===== config.mk =====
export PLATFORM = ihp-sg13g2
export DESIGN_NAME = alu_share_arbiter_flat
export DESIGN_NICKNAME = d
export VERILOG_FILES = /design/src/rtl/alu_pkg.sv /design/src/rtl/alu_share_arbiter_if.sv /design/src/rtl/rr_arbiter2.sv /design/src/rtl/alu_share_arbiter.sv /design/src/flat_wrapper.sv
export SDC_FILE = /design/constraint.sdc
export NUM_CORES = 1
export LEC_CHECK = 0
export BUFFER_PORTS_ARGS = -buffer_cell sg13g2_buf_2
export CAP_MARGIN = 20
export CELL_PAD_IN_SITES_DETAIL_PLACEMENT = 1
export CELL_PAD_IN_SITES_GLOBAL_PLACEMENT = 2
export CORE_MARGIN = 25
export CORE_UTILIZATION = 23
export CTS_BUF_LIST = sg13g2_buf_2
export DETAILED_ROUTE_END_ITERATION = 6
export PLACE_DENSITY = 0.92
export SYNTH_ARGS = -nofsm -noshare
export SYNTH_HDL_FRONTEND = slang
export SYNTH_SLANG_ARGS = --single-unit

===== constraint.sdc =====
create_clock -name clk -period 1.9 [get_ports clk]
set_input_delay 0.19 -clock clk [delete_from_list [all_inputs] [get_ports clk]]
set_output_delay 0.19 -clock clk [all_outputs]
set_load 0.01 [all_outputs]

===== src/rtl/alu_pkg.sv =====
// Shared ALU definitions: op encodings, datapath width, response slot states
// and the signed-compare fixup applied to SLT results.
package alu_pkg;
  localparam int DATA_W    = 32;
  localparam int NUM_PORTS = 2;

  localparam logic [2:0] ALU_ADD  = 3'b000;
  localparam logic [2:0] ALU_SUB  = 3'b001;
  localparam logic [2:0] ALU_AND  = 3'b010;
  localparam logic [2:0] ALU_OR   = 3'b011;
  localparam logic [2:0] ALU_SLT  = 3'b100;
  localparam logic [2:0] ALU_SLL  = 3'b101;
  localparam logic [2:0] ALU_SLLV = 3'b110;
  localparam logic [2:0] ALU_SRAV = 3'b111;

  typedef enum logic {EMPTY = 1'b0, FULL = 1'b1} slot_state_t;

  // The ALU hands back the raw difference for SLT; correct its sign for overflow.
  function automatic logic [DATA_W-1:0] slt_fix(input logic [DATA_W-1:0] a,
                                                input logic [DATA_W-1:0] b,
                                                input logic [DATA_W-1:0] diff);
    logic ovf;
    ovf = (a[DATA_W-1] ^ b[DATA_W-1]) & (a[DATA_W-1] ^ diff[DATA_W-1]);
    return {{(DATA_W-1){1'b0}}, diff[DATA_W-1] ^ ovf};
  endfunction
endpackage


===== src/rtl/alu_share_arbiter_if.sv =====
// Request/response bundle between the two ALU requesters and the arbiter.
interface alu_share_arbiter_if;
  import alu_pkg::*;

  logic [NUM_PORTS-1:0]             req_valid;
  logic [NUM_PORTS-1:0]             req_ready;
  logic [NUM_PORTS-1:0][DATA_W-1:0] req_srca;
  logic [NUM_PORTS-1:0][DATA_W-1:0] req_srcb;
  logic [NUM_PORTS-1:0][2:0]        req_ctrl;
  logic [NUM_PORTS-1:0][4:0]        req_shamt;
  logic [NUM_PORTS-1:0]             rsp_valid;
  logic [NUM_PORTS-1:0]             rsp_ready;
  logic [DATA_W-1:0]                rsp_result;
  logic                             rsp_zero;

  modport master (
    output req_valid, req_srca, req_srcb, req_ctrl, req_shamt, rsp_ready,
    input  req_ready, rsp_valid, rsp_result, rsp_zero
  );

  modport slave (
    input  req_valid, req_srca, req_srcb, req_ctrl, req_shamt, rsp_ready,
    output req_ready, rsp_valid, rsp_result, rsp_zero
  );
endinterface


===== src/rtl/rr_arbiter2.sv =====
// Two-way round-robin grant; the pointer names the port that wins a tie and
// moves to the loser on every accept.
module rr_arbiter2 #(
  parameter logic RR_INIT = 1'b0
) (
  input  logic       clk,
  input  logic       rst_n,
  input  logic [1:0] req,
  input  logic       en,
  input  logic       accept,
  output logic [1:0] grant
);
  logic ptr_q;

  always_comb begin
    grant = 2'b00;
    if (en) begin
      unique case (req)
        2'b01:   grant = 2'b01;
        2'b10:   grant = 2'b10;
        2'b11:   grant = ptr_q ? 2'b10 : 2'b01;
        default: grant = 2'b00;
      endcase
    end
  end

  always_ff @(posedge clk or negedge rst_n) begin
    if (!rst_n)      ptr_q <= RR_INIT;
    else if (accept) ptr_q <= ~grant[1];
  end
endmodule


===== src/rtl/alu_share_arbiter.sv =====
// Shares one single-cycle ALU between two requesters with a one-entry
// response slot that supports one op per cycle when responses drain.
module alu_share_arbiter
  import alu_pkg::*;
#(
  parameter int DATA_W  = alu_pkg::DATA_W,
  parameter int RR_INIT = 0
) (
  input  logic              clk,
  input  logic              reset_n,
  alu_share_arbiter_if.slave bus,
  output logic [DATA_W-1:0] alu_srca,
  output logic [DATA_W-1:0] alu_srcb,
  output logic [2:0]        alu_ctrl,
  output logic [4:0]        alu_shamt,
  input  logic [DATA_W-1:0] alu_result,
  input  logic              alu_zero
);
  slot_state_t       state_q, state_d;
  logic              owner_q;
  logic [DATA_W-1:0] result_q;
  logic              zero_q;
  logic [1:0]        grant;
  logic              gsel, consume, slot_free, accept;
  logic [DATA_W-1:0] result_fix;
  logic              unused_alu_zero;

  // Zero is recomputed from the fixed-up result, so the ALU flag is not needed.
  assign unused_alu_zero = alu_zero;

  assign consume   = (state_q == FULL) & bus.rsp_ready[owner_q];
  assign slot_free = (state_q == EMPTY) | consume;

  rr_arbiter2 #(.RR_INIT(1'(RR_INIT))) u_rr (
    .clk    (clk),
    .rst_n  (reset_n),
    .req    (bus.req_valid),
    .en     (slot_free),
    .accept (accept),
    .grant  (grant)
  );

  assign bus.req_ready = grant;
  assign accept        = |(bus.req_valid & grant);

  // Port 1 is selected only on its grant; otherwise port 0 passes through.
  assign gsel      = grant[1];
  assign alu_srca  = bus.req_srca[gsel];
  assign alu_srcb  = bus.req_srcb[gsel];
  assign alu_ctrl  = bus.req_ctrl[gsel];
  assign alu_shamt = bus.req_shamt[gsel];

  assign result_fix = (alu_ctrl == ALU_SLT) ? slt_fix(alu_srca, alu_srcb, alu_result)
                                            : alu_result;

  for (genvar i = 0; i < NUM_PORTS; i++) begin : g_rsp
    assign bus.rsp_valid[i] = (state_q == FULL) & (owner_q == 1'(i));
  end

  assign bus.rsp_result = result_q;
  assign bus.rsp_zero   = zero_q;

  always_comb begin
    state_d = state_q;
    if (accept)       state_d = FULL;
    else if (consume) state_d = EMPTY;
  end

  always_ff @(posedge clk or negedge reset_n) begin
    if (!reset_n) begin
      state_q  <= EMPTY;
      owner_q  <= 1'b0;
      result_q <= '0;
      zero_q   <= 1'b0;
    end else begin
      state_q <= state_d;
      if (accept) begin
        owner_q  <= gsel;
        result_q <= result_fix;
        zero_q   <= (result_fix == '0);
      end
    end
  end
endmodule

===== src/flat_wrapper.sv =====
// flat-port wrapper written by rule: the top's interface ports become plain ports
module alu_share_arbiter_flat import alu_pkg::*;
#(
  parameter int DATA_W  = alu_pkg::DATA_W,
  parameter int RR_INIT = 0
)
  (clk, reset_n, alu_srca, alu_srcb, alu_ctrl, alu_shamt, alu_result, alu_zero, bus_req_valid, bus_req_srca, bus_req_srcb, bus_req_ctrl, bus_req_shamt, bus_rsp_ready, bus_req_ready, bus_rsp_valid, bus_rsp_result, bus_rsp_zero);
  alu_share_arbiter_if bus_i ();
  input  logic clk;
  input  logic reset_n;
  output logic [DATA_W-1:0] alu_srca;
  output logic [DATA_W-1:0] alu_srcb;
  output logic [2:0] alu_ctrl;
  output logic [4:0] alu_shamt;
  input  logic [DATA_W-1:0] alu_result;
  input  logic alu_zero;
  input wire logic [$bits(bus_i.req_valid)-1:0] bus_req_valid;
  input wire logic [$bits(bus_i.req_srca)-1:0] bus_req_srca;
  input wire logic [$bits(bus_i.req_srcb)-1:0] bus_req_srcb;
  input wire logic [$bits(bus_i.req_ctrl)-1:0] bus_req_ctrl;
  input wire logic [$bits(bus_i.req_shamt)-1:0] bus_req_shamt;
  input wire logic [$bits(bus_i.rsp_ready)-1:0] bus_rsp_ready;
  output wire logic [$bits(bus_i.req_ready)-1:0] bus_req_ready;
  output wire logic [$bits(bus_i.rsp_valid)-1:0] bus_rsp_valid;
  output wire logic [$bits(bus_i.rsp_result)-1:0] bus_rsp_result;
  output wire logic [$bits(bus_i.rsp_zero)-1:0] bus_rsp_zero;
  assign bus_i.req_valid = bus_req_valid;
  assign bus_i.req_srca = bus_req_srca;
  assign bus_i.req_srcb = bus_req_srcb;
  assign bus_i.req_ctrl = bus_req_ctrl;
  assign bus_i.req_shamt = bus_req_shamt;
  assign bus_i.rsp_ready = bus_rsp_ready;
  assign bus_req_ready = bus_i.req_ready;
  assign bus_rsp_valid = bus_i.rsp_valid;
  assign bus_rsp_result = bus_i.rsp_result;
  assign bus_rsp_zero = bus_i.rsp_zero;
  alu_share_arbiter #(.DATA_W(DATA_W), .RR_INIT(RR_INIT)) u_core (.clk(clk), .reset_n(reset_n), .bus(bus_i), .alu_srca(alu_srca), .alu_srcb(alu_srcb), .alu_ctrl(alu_ctrl), .alu_shamt(alu_shamt), .alu_result(alu_result), .alu_zero(alu_zero));
endmodule

== After elaboration in Yosys (flattened, before gate mapping) ==
Index checks and enable logic that the tools add are counted.

* Flip-flop bits (word level): 36
* Bits in latches: 0
* Bits in writable memories: 0
* ROM bits: 0
* Input port bits: 183
* Output and inout port bits: 109
* Memories: 0

* $add $sub $neg: 0
* Multipliers: 0
* Divide/modulo/power cells: 0
* $lt $le $gt $ge: 2
* Equality and inequality tests: 4
* Shifts and indexed selects: 0
* Muxes and demuxes: 16
* Bitwise operators: 12
* Reduce and logical (&&, ||, !) cells: 3

{| class="wikitable"
|+ Operator list
! cell !! number
|-
| 2-to-1 mux 32 bit || 5
|-
| zero test 32 bit || 1
|-
| 2-to-1 mux 5 bit || 2
|-
| 2-to-1 mux 3 bit || 2
|-
| case mux 2 bit (3 select lines) || 1
|-
| bitwise AND 1 bit || 4
|-
| == test 2 bit (second input constant) || 2
|-
| less-than comparator 1 x 2 -> 1 bit (second input constant) || 2
|-
| 2-to-1 mux 1 bit || 4
|-
| 2-to-1 mux 2 bit || 2
|-
| == test 3 bit (second input constant) || 1
|-
| NOT 1 bit || 3
|-
| XOR 1 bit || 3
|-
| bitwise AND 2 bit || 1
|-
| == test 2 x 1 -> 1 bit (second input constant) || 1
|-
| nonzero test 2 bit || 1
|-
| OR reduction 2 bit || 1
|-
| OR 1 bit || 1
|}

== Depth between registers and ports, before layout ==
Gate-level depths: netlist (run 1).

* Depth after elaboration: 12
* Gate-level depth with buffers: 7
* Depth with buffers taken out: 5

== Cells and area by module ==
A second synthesis (run 1) with hierarchy kept.

* Cells, all modules: 237
* Area, all modules: 4,257.1 um2

{| class="wikitable"
|+ Modules (own cells, without submodules)
! module !! times used !! cells each !! area an instance (um2) !! sequential area each (um2)
|-
| alu_share_arbiter || 1 || 229 || 4,139.2 || 1,714.6
|-
| rr_arbiter2 || 1 || 8 || 117.9 || 49.0
|}

== Worst setup path before layout (run 1) ==
Ideal clock, no wire load.

* Kind: flip-flop to output port
* Start point: reg u_core.owner_q
* End point: out alu_srca[11]
* Arrival time: 0.958 ns
* Data required time: 1.710 ns
* Setup slack: 0.752 ns
* Stages on the path, launching flop included: 8
* Path buffers: 3
* Cells stage by stage: dfrbpq_1 nand2b_1 and2_1 a221oi_1 buf_2 buf_16 buf_16 mux2_1

* Word-level cells in the longest chain between the ends: 7

{| class="wikitable"
|+ RTL lines
! element !! RTL line !! text
|-
| from (decl) || alu_share_arbiter.sv:20 || <nowiki>logic owner_q;</nowiki>
|-
| from (signal assigned) || alu_share_arbiter.sv:78 || <nowiki>owner_q <= gsel;</nowiki>
|-
| 2-to-1 mux 1 bit (not written as such) (2 in a row) || alu_share_arbiter.sv:31 || <nowiki>assign consume = (state_q == FULL) & bus.rsp_ready[owner_q];</nowiki>
|-
| bitwise AND 1 bit || alu_share_arbiter.sv:31 ||
|-
| OR 1 bit || alu_share_arbiter.sv:32 || <nowiki>assign slot_free = (state_q == EMPTY) | consume;</nowiki>
|-
| 2-to-1 mux 2 bit || rr_arbiter2.sv:17 || <nowiki>if (en) begin</nowiki>
|-
| named net bus_req_ready[1] || flat_wrapper.sv:23 || <nowiki>output wire logic [$bits(bus_i.req_ready)-1:0] bus_req_ready;</nowiki>
|-
| 2-to-1 mux 32 bit (not written as such) (2 in a row) || alu_share_arbiter.sv:48 || <nowiki>assign alu_srca = bus.req_srca[gsel];</nowiki>
|-
| to (decl) || flat_wrapper.sv:11 || <nowiki>output logic [DATA_W-1:0] alu_srca;</nowiki>
|}

The timed path passes the listed nets, and every way through them passes these cells. The select of a mux whose other input is x is not followed.

== Final worst setup path (run 1) ==
* Start point: reg u_core.owner_q
* End point: out alu_srcb[8]

* Word-level cells in the longest chain between the ends: 7

{| class="wikitable"
|+ RTL lines
! element !! RTL line !! text
|-
| 2-to-1 mux 1 bit (not written as such) (2 in a row) || alu_share_arbiter.sv:31 ||
|-
| bitwise AND 1 bit || alu_share_arbiter.sv:31 ||
|-
| OR 1 bit || alu_share_arbiter.sv:32 ||
|-
| 2-to-1 mux 2 bit || rr_arbiter2.sv:17 ||
|-
| 2-to-1 mux 32 bit (not written as such) (2 in a row) || alu_share_arbiter.sv:49 || <nowiki>assign alu_srcb = bus.req_srcb[gsel];</nowiki>
|-
| to (decl) || flat_wrapper.sv:12 || <nowiki>output logic [DATA_W-1:0] alu_srcb;</nowiki>
|}

Every way passes these cells. The select of a mux whose other input is x is not followed.

==> results of run 1 <==
-- worst paths after layout --
check / depth (start not counted) / endpoint / slack [ps] / from
min in group asynchronous: 1 / u_core.bus.rsp_result[12]$_DFFE_PN0P_ / 140 / reset_n
min: 3 / u_core.bus.rsp_result[15]$_DFFE_PN0P_ / 110 / alu_result[15]
min reg2reg: 2 / u_core.bus.rsp_result[10]$_DFFE_PN0P_ / 290 / u_core.bus.rsp_result[10]$_DFFE_PN0P_
max: 7 / alu_srcb[8] / 180 / u_core.owner_q$_DFFE_PN0P_
max in group asynchronous: 3 / u_core.bus.rsp_zero$_DFFE_PN0P_ / 1290 / reset_n
max reg2reg: 6 / u_core.bus.rsp_result[14]$_DFFE_PN0P_ / 520 / u_core.owner_q$_DFFE_PN0P_
-- cells by family after synthesis --
family,after synthesis,synth area share [%]
and+or+nand+nor,66,11.71
AOI/OAI and AO/OA,42,8.890
DFF,36,37.57
buffers and inverters,52,13.99
muxes,72,27.83
-- per-layer routing --
metal,vias up,global-route usage (%),part of all wire (%)
Metal1,1581,-,-
Metal2,1343,16.28,46
Metal3,30,14.20,53
Metal4,0,0,0.96
Metal5,-,0,0
-- worst max-delay path: cells and delay by family (launching register included) --
kind | cells | cell delay, ps
simple gates | 2 | 210
compound gates | 1 | 150
flops | 1 | 220
mux | 1 | 200
buf+inv | 3 | 510
-- cell usage after synthesis (all sizes together) --
cell type	number	area [µm²]
or2	3	27.22
nor4	9	97.98
buf	17	466.3
nor2	5	36.29
nand2b	2	18.14
a21o	2	25.40
nor2b	1	9.072
mux2	72	1306
and2	2	18.14
a22oi	1	10.85
and4	1	14.52
nand3	2	18.14
a221oi	5	72.58
o21ai	34	308.4
inv	35	190.5
dfrbpq	36	1764
nand2	38	275.8
nand4	2	21.77
and3	1	12.70
-- per-stage QoR --
stage | total power, µW | hold WS [ps]
2_1_floorplan | 2794 | 287.0
3_3_place_gp | 3446 | 272.4
3_5_place_dp | 3502 | 277.1
4_1_cts | 3774 | 99.80
5_1_grt | 3987 | 79.35
6_report | 3742 | 107.6
-- registers in the layout, indices dropped and copies added, names as in the netlist --
signal	cells
u_core.u_rr.ptr_q	1
u_core.bus.rsp_zero	1
u_core.owner_q	1
u_core.bus.rsp_result	32
u_core.state_q	1
-- layout make-up --
cell class / instances / area, µm²
Fill cell: 1528 / 12630
Clock buffer: 9 / 81.65
Clock inverter: 4 / 21.77
Sequential cell: 36 / 1764
Inverter: 35 / 190.5
Timing Repair Buffer: 324 / 2908
Multi-Input combinational cell: 180 / 2273
-- power by group through the flow --
| stage | clock (µW) | combinational [µW] | sequential, µW |
|---|---|---|---|
| floorplan | 0 | 1070 | 1720 |
| global placement | 0 | 1770 | 1670 |
| detailed placement | 0 | 1810 | 1690 |
| CTS | 284 | 1820 | 1670 |
| global route | 318 | 1970 | 1700 |
| finish | 277 | 1800 | 1660 |
-- layout by cell type, fill, tap and decap left out --
master    count
mux2_1       72
buf_4         3
nor2_1        5
and4_1        1
nor4_1        9
nand2b_1      2
and2_1        2
a221oi_1      5
nand2_1      38
dfrbpq_1     36
and3_1        1
nand3_1       2
nand4_1       2
buf_1        26
or2_1         3
nor2b_1       1
a21o_1        2
inv_1        39
a22oi_1       1
buf_2       304
o21ai_1      34
-- repair_timing --
| action | CTS | global route |
|---|---|---|
| gates resized for setup | 0 | 7 |
| endpoints found under the setup margin | 0 | 38 |
| hold buffers | 0 | 0 |
==> metrics.yaml, run 1 <==
status:
  outcome: "finished, final reports clean"
critical_path:
  worstPathRequired_ps: 1710
  cp.arrival_ps: 1530
  cpPeakStageDelay_ps: 220
  crit_type: "reg -> out"
  cp-end-kind: "primary output"
  path_cells: "nand2b_1 -> and2_1 -> a221oi_1 -> buf_1 -> buf_2 -> mux2_1 -> buf_2"
  cp-start-kind: "register"
  crit_fanout: 8
  critPathSlowestCell: "dfrbpq_1"
  critPathMostFrequentCell: "buf_2"
placement:
  place_ws_ps: 313.8
  place_inst: 575
  place_congestion: 0.6747
  io_buffers: 290
  dp_hpwl_um: 19690
  placed_cell_area_mm2: 0.007112
routing:
  wl_metal2_um: 10030
  wl_metal3_um: 11380
  ant_nets: 0
  avgRoutedWirePerCell_um: 36.77
  vias_per_cell: 5.024
  dr_total_vias: 2954
  drc: 0
  firstDrtPassIters: 4
  drt_iter0_drc: 141
  wl_metal4_um: 208
  drt_wl_total_um: 21620
clocking:
  insertion_delay_ps: 260
  cts.sinks: 36
  clkTransAtPathRegs_ps: 70
  postCtsSetupBuffers: 0
  cts_tree: "done"
  cts_max_level: 3
  cts_root_buffer: "buf_2"
  numCtsBuffers: 9
  clk_path_buf_depth: 2
synthesis:
  ys_ff_latch: 36
  syn_inst: 268
  ys_seq_area_share_pct: 37.57
  syn-num-nets: 451
  yosysUniqueCellTypes: 21
  yosysWarnings: 1
  avgSynthCellArea_um2: 17.51
  synth_area_mm2: 0.004694
timing:
  clock-skew-final_ps: 9.175
  setup_viol: 0
  slew_violations: 0
  drv_fanout: 0
  fin_crit_sh_pct: 90.73
  fin_setup_tns_ps: 0
  finalCriticalPeriod_ps: 1724
  max-slew-margin-rel_pct: 80.33
  setup_ws_ps: 176.1
  timing.final.hold_violations: 0
  worstMarginPinSlew_ps: 493.2
  rsz0062_at_grt: "true"
  fmax_mhz: 580.1
power:
  pwr-share-seq_pct: 44.4
  vdd_drop_max_v: 0.004375
  p_per_area_mw_per_mm2: 516.9
  internal-power_uw: 2547
  comb_power_share_pct: 48.2
  switching_share_pct: 31.91
  netSwitchingPower_uw: 1194
  p_clk_share_pct: 7.4
  p_leak_uw: 0.7712
worst_hold_path:
  hold_path.class: "in -> reg"
global_route:
  grt_pass1_wl_um: 29420
  overflow: 0
  grt_use_total_pct: 7.586
  antenna_found_initial: 0
  grt_pass1_vias: 3480
  grt_start_max_net_pins: 9
cells_and_area:
  final_net_count: 769
  num_antenna_cells: 0
  utilization_pct: 36.43
  layoutNonFillerInstCount: 588
  drive_gt1_share_pct: 52.21
  finish.instance_area_mm2: 0.007239
  area_growth_pct: 54.23
floorplan:
  die_y_um: 192.9
  die_w_um: 192.9
  initial_core_util_pct: 23.62
  die-area_mm2: 0.03719
  io_pins: 292
  rows: 37
  core_area_mm2: 0.01987
  n_tap_cell: 0
job:
  drv_cap: 0
(Power assumes the default switching activity.)
==> inputs of run 2 (changes only) <==
--- a/config.mk
+++ b/config.mk
@@ -9,6 +9,7 @@
 export CAP_MARGIN = 20
 export CELL_PAD_IN_SITES_DETAIL_PLACEMENT = 1
 export CELL_PAD_IN_SITES_GLOBAL_PLACEMENT = 2
+export CORE_ASPECT_RATIO = 0.8
 export CORE_MARGIN = 25
 export CORE_UTILIZATION = 23
 export CTS_BUF_LIST = sg13g2_buf_2
==> run 2 against run 1 <==
- register-to-register slack got worse by 70 ps
- maximum frequency shrank 1.8%
- flip-flop and latch count stayed put
- count of clock-buffer cells in the layout stayed put
- non-clock buffer count down 3
- core utilization increased by 0.13 points
- power rose by 1.3%
- cell count shrank 0.51%
- global-route usage fell by 0.37 points
- via count grew 2.2%
- sequential power about the same
- clock power is essentially flat
- critical endpoint is now alu_srcb[0]
==> metrics.yaml, run 2 (synthesized netlist as in run 1, its figures left out) <==
routing:
  drc: 0  # unchanged
  wl_metal4_um: 222  # +6.7%
  ant_nets: 0  # unchanged
  drt_iter0_drc: 159  # +13%
  firstDrtPassIters: 4  # unchanged
  dr_total_vias: 3020  # +2.2%
  vias_per_cell: 5.162  # +2.8%
  drt_wl_total_um: 21430  # -0.89%
  avgRoutedWirePerCell_um: 36.62  # -0.38%
  wl_metal3_um: 9725  # -15%
  wl_metal2_um: 11480  # +14%
critical_path:
  path_cells: "nand2b_1 -> and2_1 -> a221oi_1 -> buf_2 -> buf_8 -> buf_2 -> buf_8 -> mux2_1 -> buf_2"
  worstPathRequired_ps: 1710  # about the same
  rr_worst_depth: 7  # +1
  cp-start-kind: "register"
  cp-end-kind: "primary output"
  cp_top_family: "buffers and inverters"
  reg2reg_slack_ps: 450  # -70 ps
  cp_num_cells: 9  # +2
  cpPeakStageDelay_ps: 210  # about the same
  critPathSlowestCell: "dfrbpq_2"
  critPathBufInv: 5  # +2
  cp.arrival_ps: 1570  # +40 ps
  critPathMostFrequentCell: "buf_2"
  crit_fanout: 8  # unchanged
  crit_type: "reg -> out"
cells_and_area:
  utilization_pct: 36.57  # +0.13 points
  finish.instance_area_mm2: 0.007247  # +0.10%
  final_net_count: 766  # -0.39%
  largest_reg_flops: 32  # unchanged
  final_cell_mix: "buf_2, mux2_1, inv_1, nand2_1, dfrbpq_1"
  layout_commonest_cell: "buf_2"
  area_growth_pct: 54.39
  num_antenna_cells: 0  # unchanged
  drive_gt1_share_pct: 53.50  # +1.3 points
  fillers: 1532  # +0.26%
timing:
  timing.final.hold_violations: 0  # unchanged
  clock-skew-final_ps: 6.420  # -2.754 ps
  holdWs_ps: 111.0  # +3.359 ps
  max-slew-margin-rel_pct: 84.00  # +3.7 points
  fin_crit_sh_pct: 92.42  # +1.7 points
  slew_violations: 0  # unchanged
  setup_ws_ps: 144.1  # -32.00 ps
  finalCriticalPeriod_ps: 1756  # +32.00 ps
  worstMarginPinSlew_ps: 401.2  # -91.98 ps
  fmax_mhz: 569.5  # -1.8%
  drv_fanout: 0  # unchanged
  setup_viol: 0  # unchanged
clocking:
  cts_root_buffer: "buf_2"
  cts_hold_buf: 0  # unchanged
  cts.sinks: 36  # unchanged
  numCtsBuffers: 9  # unchanged
  clk_path_buf_depth: 2  # unchanged
  cts_tree: "done"
  cts_max_level: 3  # unchanged
  insertion_delay_ps: 260  # about the same
  clkTransAtPathRegs_ps: 70  # about the same
floorplan:
  initial_core_util_pct: 23.68  # +0.063 points
  io_pins: 292  # unchanged
  die_w_um: 209.7  # +8.7%
  core_area_mm2: 0.01982  # -0.26%
  die_y_um: 177.8  # -7.8%
  n_tap_cell: 0  # unchanged
  rows: 33  # -11%
  die-area_mm2: 0.03728  # +0.24%
placement:
  place_congestion: 0.6330  # -6.2%
  io_buffers: 290  # unchanged
  placed_cell_area_mm2: 0.007083  # -0.41%
  dp_hpwl_um: 19230  # -2.3%
  place_ws_ps: 259.8  # -54.02 ps
global_route:
  grt_pass1_wl_um: 28870  # -1.9%
  antenna_found_initial: 0  # unchanged
  grt_start_max_net_pins: 9  # unchanged
  grt_pass1_vias: 3413  # -1.9%
  grt_use_total_pct: 7.212  # -0.37 points
  overflow: 0  # unchanged
status:
  outcome: "finished, final reports clean"
power:
  power_uw: 3790  # +1.3%
  vdd_drop_max_v: 0.006262  # +43%
  p_leak_uw: 0.7661  # -0.66%
  p_per_area_mw_per_mm2: 523.0  # +1.2%
worst_hold_path:
  min_path_cells: 3  # unchanged
  hold_path.class: "in -> reg"
job:
  drv_cap: 0  # unchanged
[run 2: cell count changes in the layout (fill, tap and decap cells not counted), sizes merged]
| cell | previous run | this run |
|---|---|---|
| buf | 333 | 330 |
[run 2: worst register-to-register path: stages, from the launching register on]
cell and delay [ps]:
dfrbpq_2 220, nand2b_1 90, nand3_1 220, o21ai_1 260
buf_1 210, buf_1 170, nand2_1 80, o21ai_1 60
[run 2: per-stage QoR]
stage          setup TNS (ps)  std cells
6_report                    0        585
5_1_grt                -9.426        585
4_1_cts                     0        583
3_5_place_dp                0        568
3_3_place_gp                0        568
2_1_floorplan               0        268
[run 2: per-layer routing]
| metal | track usage (%) | vias up | share of wire, % |
|---|---|---|---|
| Metal4 | 0 | 0 | 1.0 |
| Metal3 | 11.92 | 30 | 45 |
| Metal2 | 17.59 | 1419 | 54 |
| Metal1 | - | 1571 | - |
| Metal5 | 0 | - | 0 |
[run 2: final timing paths]
kind                                                        from                                     to
max                                   u_core.owner_q$_DFFE_PN0P_                            alu_srcb[0]
min                                                alu_result[9]   u_core.bus.rsp_result[9]$_DFFE_PN0P_
max reg2reg                           u_core.owner_q$_DFFE_PN0P_  u_core.bus.rsp_result[10]$_DFFE_PN0P_
min reg2reg                u_core.bus.rsp_result[27]$_DFFE_PN0P_  u_core.bus.rsp_result[27]$_DFFE_PN0P_
max in group asynchronous                                reset_n   u_core.bus.rsp_result[3]$_DFFE_PN0P_
min in group asynchronous                                reset_n  u_core.bus.rsp_result[19]$_DFFE_PN0P_
[run 2: area by class of cell]
cell class	instances	area, µm²	area share, %
Clock buffer	9	81.65	1.127
Clock inverter	4	21.77	0.3005
Inverter	35	190.5	2.629
Multi-Input combinational cell	180	2273	31.37
Sequential cell	36	1765	24.36
Timing Repair Buffer	321	2914	40.21
[run 2: report_power, final]
| part | switching (µW) | total (µW) | internal (µW) |
|---|---|---|---|
| sequential | 132 | 1660 | 1530 |
| combinational | 918 | 1850 | 929 |
| clock | 179 | 279 | 99.5 |
| total | 1230 | 3790 | 2560 |
[run 2: what timing repair did]
| action | 4_1_cts | 5_1_grt |
|---|---|---|
| pin swaps | 0 | 1 |
| setup buffers | 2 | 2 |
| endpoints found under the setup margin | 8 | 41 |
| resized for setup | 0 | 6 |
| endpoints found under the hold margin | 0 | 0 |
==> inputs of run 3 (changes only) <==
--- a/config.mk
+++ b/config.mk
@@ -7,13 +7,12 @@
 export LEC_CHECK = 0
 export BUFFER_PORTS_ARGS = -buffer_cell sg13g2_buf_2
 export CAP_MARGIN = 20
-export CELL_PAD_IN_SITES_DETAIL_PLACEMENT = 1
-export CELL_PAD_IN_SITES_GLOBAL_PLACEMENT = 2
 export CORE_ASPECT_RATIO = 0.8
 export CORE_MARGIN = 25
-export CORE_UTILIZATION = 23
+export CORE_UTILIZATION = 43
 export CTS_BUF_LIST = sg13g2_buf_2
 export DETAILED_ROUTE_END_ITERATION = 6
+export GPL_ROUTABILITY_DRIVEN = 0
 export PLACE_DENSITY = 0.92
 export SYNTH_ARGS = -nofsm -noshare
 export SYNTH_HDL_FRONTEND = slang
==> run 3 against run 2 <==
- clock skew grew 0.89 ps
- worst hold slack gained 9.7 ps
- largest cell class unchanged
- sequential share of layout area grew 0.073 points
- flip-flop and latch count is the same
- maximum frequency shrank 0.30%
- worst setup slack lost 5.3 ps
==> metrics.yaml, run 3 (synthesized netlist as in run 1, its figures left out) <==
status:
  outcome: "finished, final reports clean"
critical_path:
  cpPeakStageDelay_ps: 210  # about the same
  cp-start-kind: "register"
  path_cells: "nand2b_1 -> and2_1 -> a221oi_1 -> buf_2 -> buf_2 -> buf_1 -> mux2_1 -> buf_2"
  cp_top_family: "buffers and inverters"
  crit_type: "reg -> out"
  critPathMostFrequentCell: "buf_2"
  r2r_start: "u_core.owner_q$_DFFE_PN0P_"
  rr_worst_depth: 7  # unchanged
  critPathSlowestCell: "dfrbpq_1"
  critPathBufInv: 4  # -1
  cp.arrival_ps: 1570  # about the same
  timing.rr.end: "u_core.bus.rsp_result[12]$_DFFE_PN0P_"
  worstPathRequired_ps: 1710  # about the same
  crit_fanout: 7  # -1
  cp-end-kind: "primary output"
  reg2reg_slack_ps: 550  # +100 ps
global_route:
  grt_start_max_net_pins: 9  # unchanged
  overflow: 0  # unchanged
  grt_pass1_wl_um: 28140  # -2.5%
  grt_pass1_vias: 3262  # -4.4%
  grt_use_total_pct: 11.22  # +4.0 points
  antenna_found_initial: 0  # unchanged
power:
  power_uw: 3734  # -1.5%
  p_leak_uw: 0.2684  # -65%
  vdd_drop_max_v: 0.007300  # +17%
  p_per_area_mw_per_mm2: 517.4  # -1.1%
timing:
  clock-skew-final_ps: 7.315  # +0.8949 ps
  finalCriticalPeriod_ps: 1761  # +5.324 ps
  setup_ws_ps: 138.8  # -5.324 ps
  fin_crit_sh_pct: 92.70  # +0.28 points
  drv_fanout: 0  # unchanged
  fmax_mhz: 567.8  # -0.30%
  timing.final.hold_violations: 0  # unchanged
  slew_violations: 0  # unchanged
  setup_viol: 0  # unchanged
  worstMarginPinSlew_ps: 245.1  # -156.1 ps
  max-slew-margin-rel_pct: 90.22  # +6.2 points
  rsz0062_at_grt: "true"
placement:
  io_buffers: 290  # unchanged
  place_ws_ps: 341.6  # +81.82 ps
  dp_hpwl_um: 18980  # -1.3%
routing:
  drt_iter0_drc: 247  # +55%
  ant_nets: 0  # unchanged
  dr_total_vias: 3063  # +1.4%
  wl_metal3_um: 10050  # +3.4%
  vias_per_cell: 5.236  # +1.4%
  drt_wl_total_um: 20920  # -2.4%
  wl_metal4_um: 463  # +110%
  wl_metal2_um: 10390  # -9.5%
  drc: 0  # unchanged
  firstDrtPassIters: 4  # unchanged
  avgRoutedWirePerCell_um: 35.76  # -2.4%
clocking:
  postCtsSetupBuffers: 0  # -2
  cts_root_buffer: "buf_2"
  cts_tree: "done"
  clkTransAtPathRegs_ps: 60  # about the same
  clk_path_buf_depth: 2  # unchanged
  insertion_delay_ps: 250  # about the same
  cts_max_level: 3  # unchanged
  cts.sinks: 36  # unchanged
  numCtsBuffers: 9  # unchanged
floorplan:
  core_area_mm2: 0.01054  # -47%
  n_tap_cell: 0  # unchanged
  io_pins: 292  # unchanged
  initial_core_util_pct: 44.54  # +21 points
  die_w_um: 166.8  # -20%
  die_y_um: 143.5  # -19%
  die-area_mm2: 0.02393  # -36%
  rows: 24  # -27%
worst_hold_path:
  min_path_cells: 3  # unchanged
  hold_path.class: "in -> reg"
  min_to: "u_core.bus.rsp_result[13]$_DFFE_PN0P_"
  min_from: "alu_result[13]"
cells_and_area:
  final_net_count: 766  # unchanged
  multi_input_area_mm2: 0.002273  # unchanged
  regArea_mm2: 0.001764  # -0.10%
  largest_reg_flops: 32  # unchanged
  area_growth_pct: 53.77
  layout_commonest_cell: "buf_2"
  fillers: 501  # -67%
  final_cell_mix: "buf_2, mux2_1, inv_1, nand2_1, dfrbpq_1"
  drive_gt1_share_pct: 52.48  # -1.0 points
  num_antenna_cells: 0  # unchanged
job:
  drv_cap: 0  # unchanged
[run 3: how the worst max path moves through the flow]
| stage | cells past startpoint | end | start | slack, ps |
|---|---|---|---|---|
| finish | 8 | alu_srcb[6] | u_core.owner_q$_DFFE_PN0P_ | 140 |
| detailed placement | 9 | alu_srca[13] | bus_rsp_ready[1] | 340 |
| floorplan | 7 | alu_srca[11] | u_core.owner_q$_DFFE_PN0P_ | 750 |
| global placement | 9 | alu_srca[11] | bus_rsp_ready[0] | 380 |
| CTS | 8 | alu_srca[13] | u_core.owner_q$_DFFE_PN0P_ | 60 |
| global route | 8 | alu_srcb[1] | u_core.owner_q$_DFFE_PN0P_ | -5 |
[run 3: where the power goes]
part	internal (µW)	switching [µW]
sequential	1530	122
combinational	911	901
clock	99.4	170
total	2540	1190
[run 3: routing by layer]
metal,track usage (%),vias to the layer above,part of all wire (%)
Metal4,0.1935,4,2.2
Metal3,19.13,74,48
Metal5,0,-,0.057
Metal2,26.53,1407,50
Metal1,-,1578,-
[run 3: area by class of cell]
class / instances / share of cell area (%)
Sequential cell: 36 / 24.43
Multi-Input combinational cell: 180 / 31.50
Clock inverter: 4 / 0.3017
Clock buffer: 9 / 1.131
Timing Repair Buffer: 321 / 39.99
Inverter: 35 / 2.640
[run 3: worst register-to-register path, stage by stage (launching register included)]
cell	delay, ps
dfrbpq_1	220
nand2b_1	100
nand3_1	200
o21ai_1	150
buf_2	180
buf_1	180
nand2_1	110
o21ai_1	60
[run 3: what timing repair did]
item                                    4_1_cts  5_1_grt
hold buffers                                  0        0
gates resized for setup                       0        7
endpoints found under the setup margin        0       26
[run 3: through the flow]
step                      util, %  hold WS [ps]  setup TNS [ps]  area, µm²  std cells
after detailed placement    67.29         275.5               0       7091        572
after global placement      67.29         271.4               0       7091        572
final                       68.49         120.7               0       7218        585
after CTS                   68.27         108.3               0       7194        585
after global routing        68.49         92.33          -5.375       7218        585
after floorplan                 -         287.0               0       4694        268
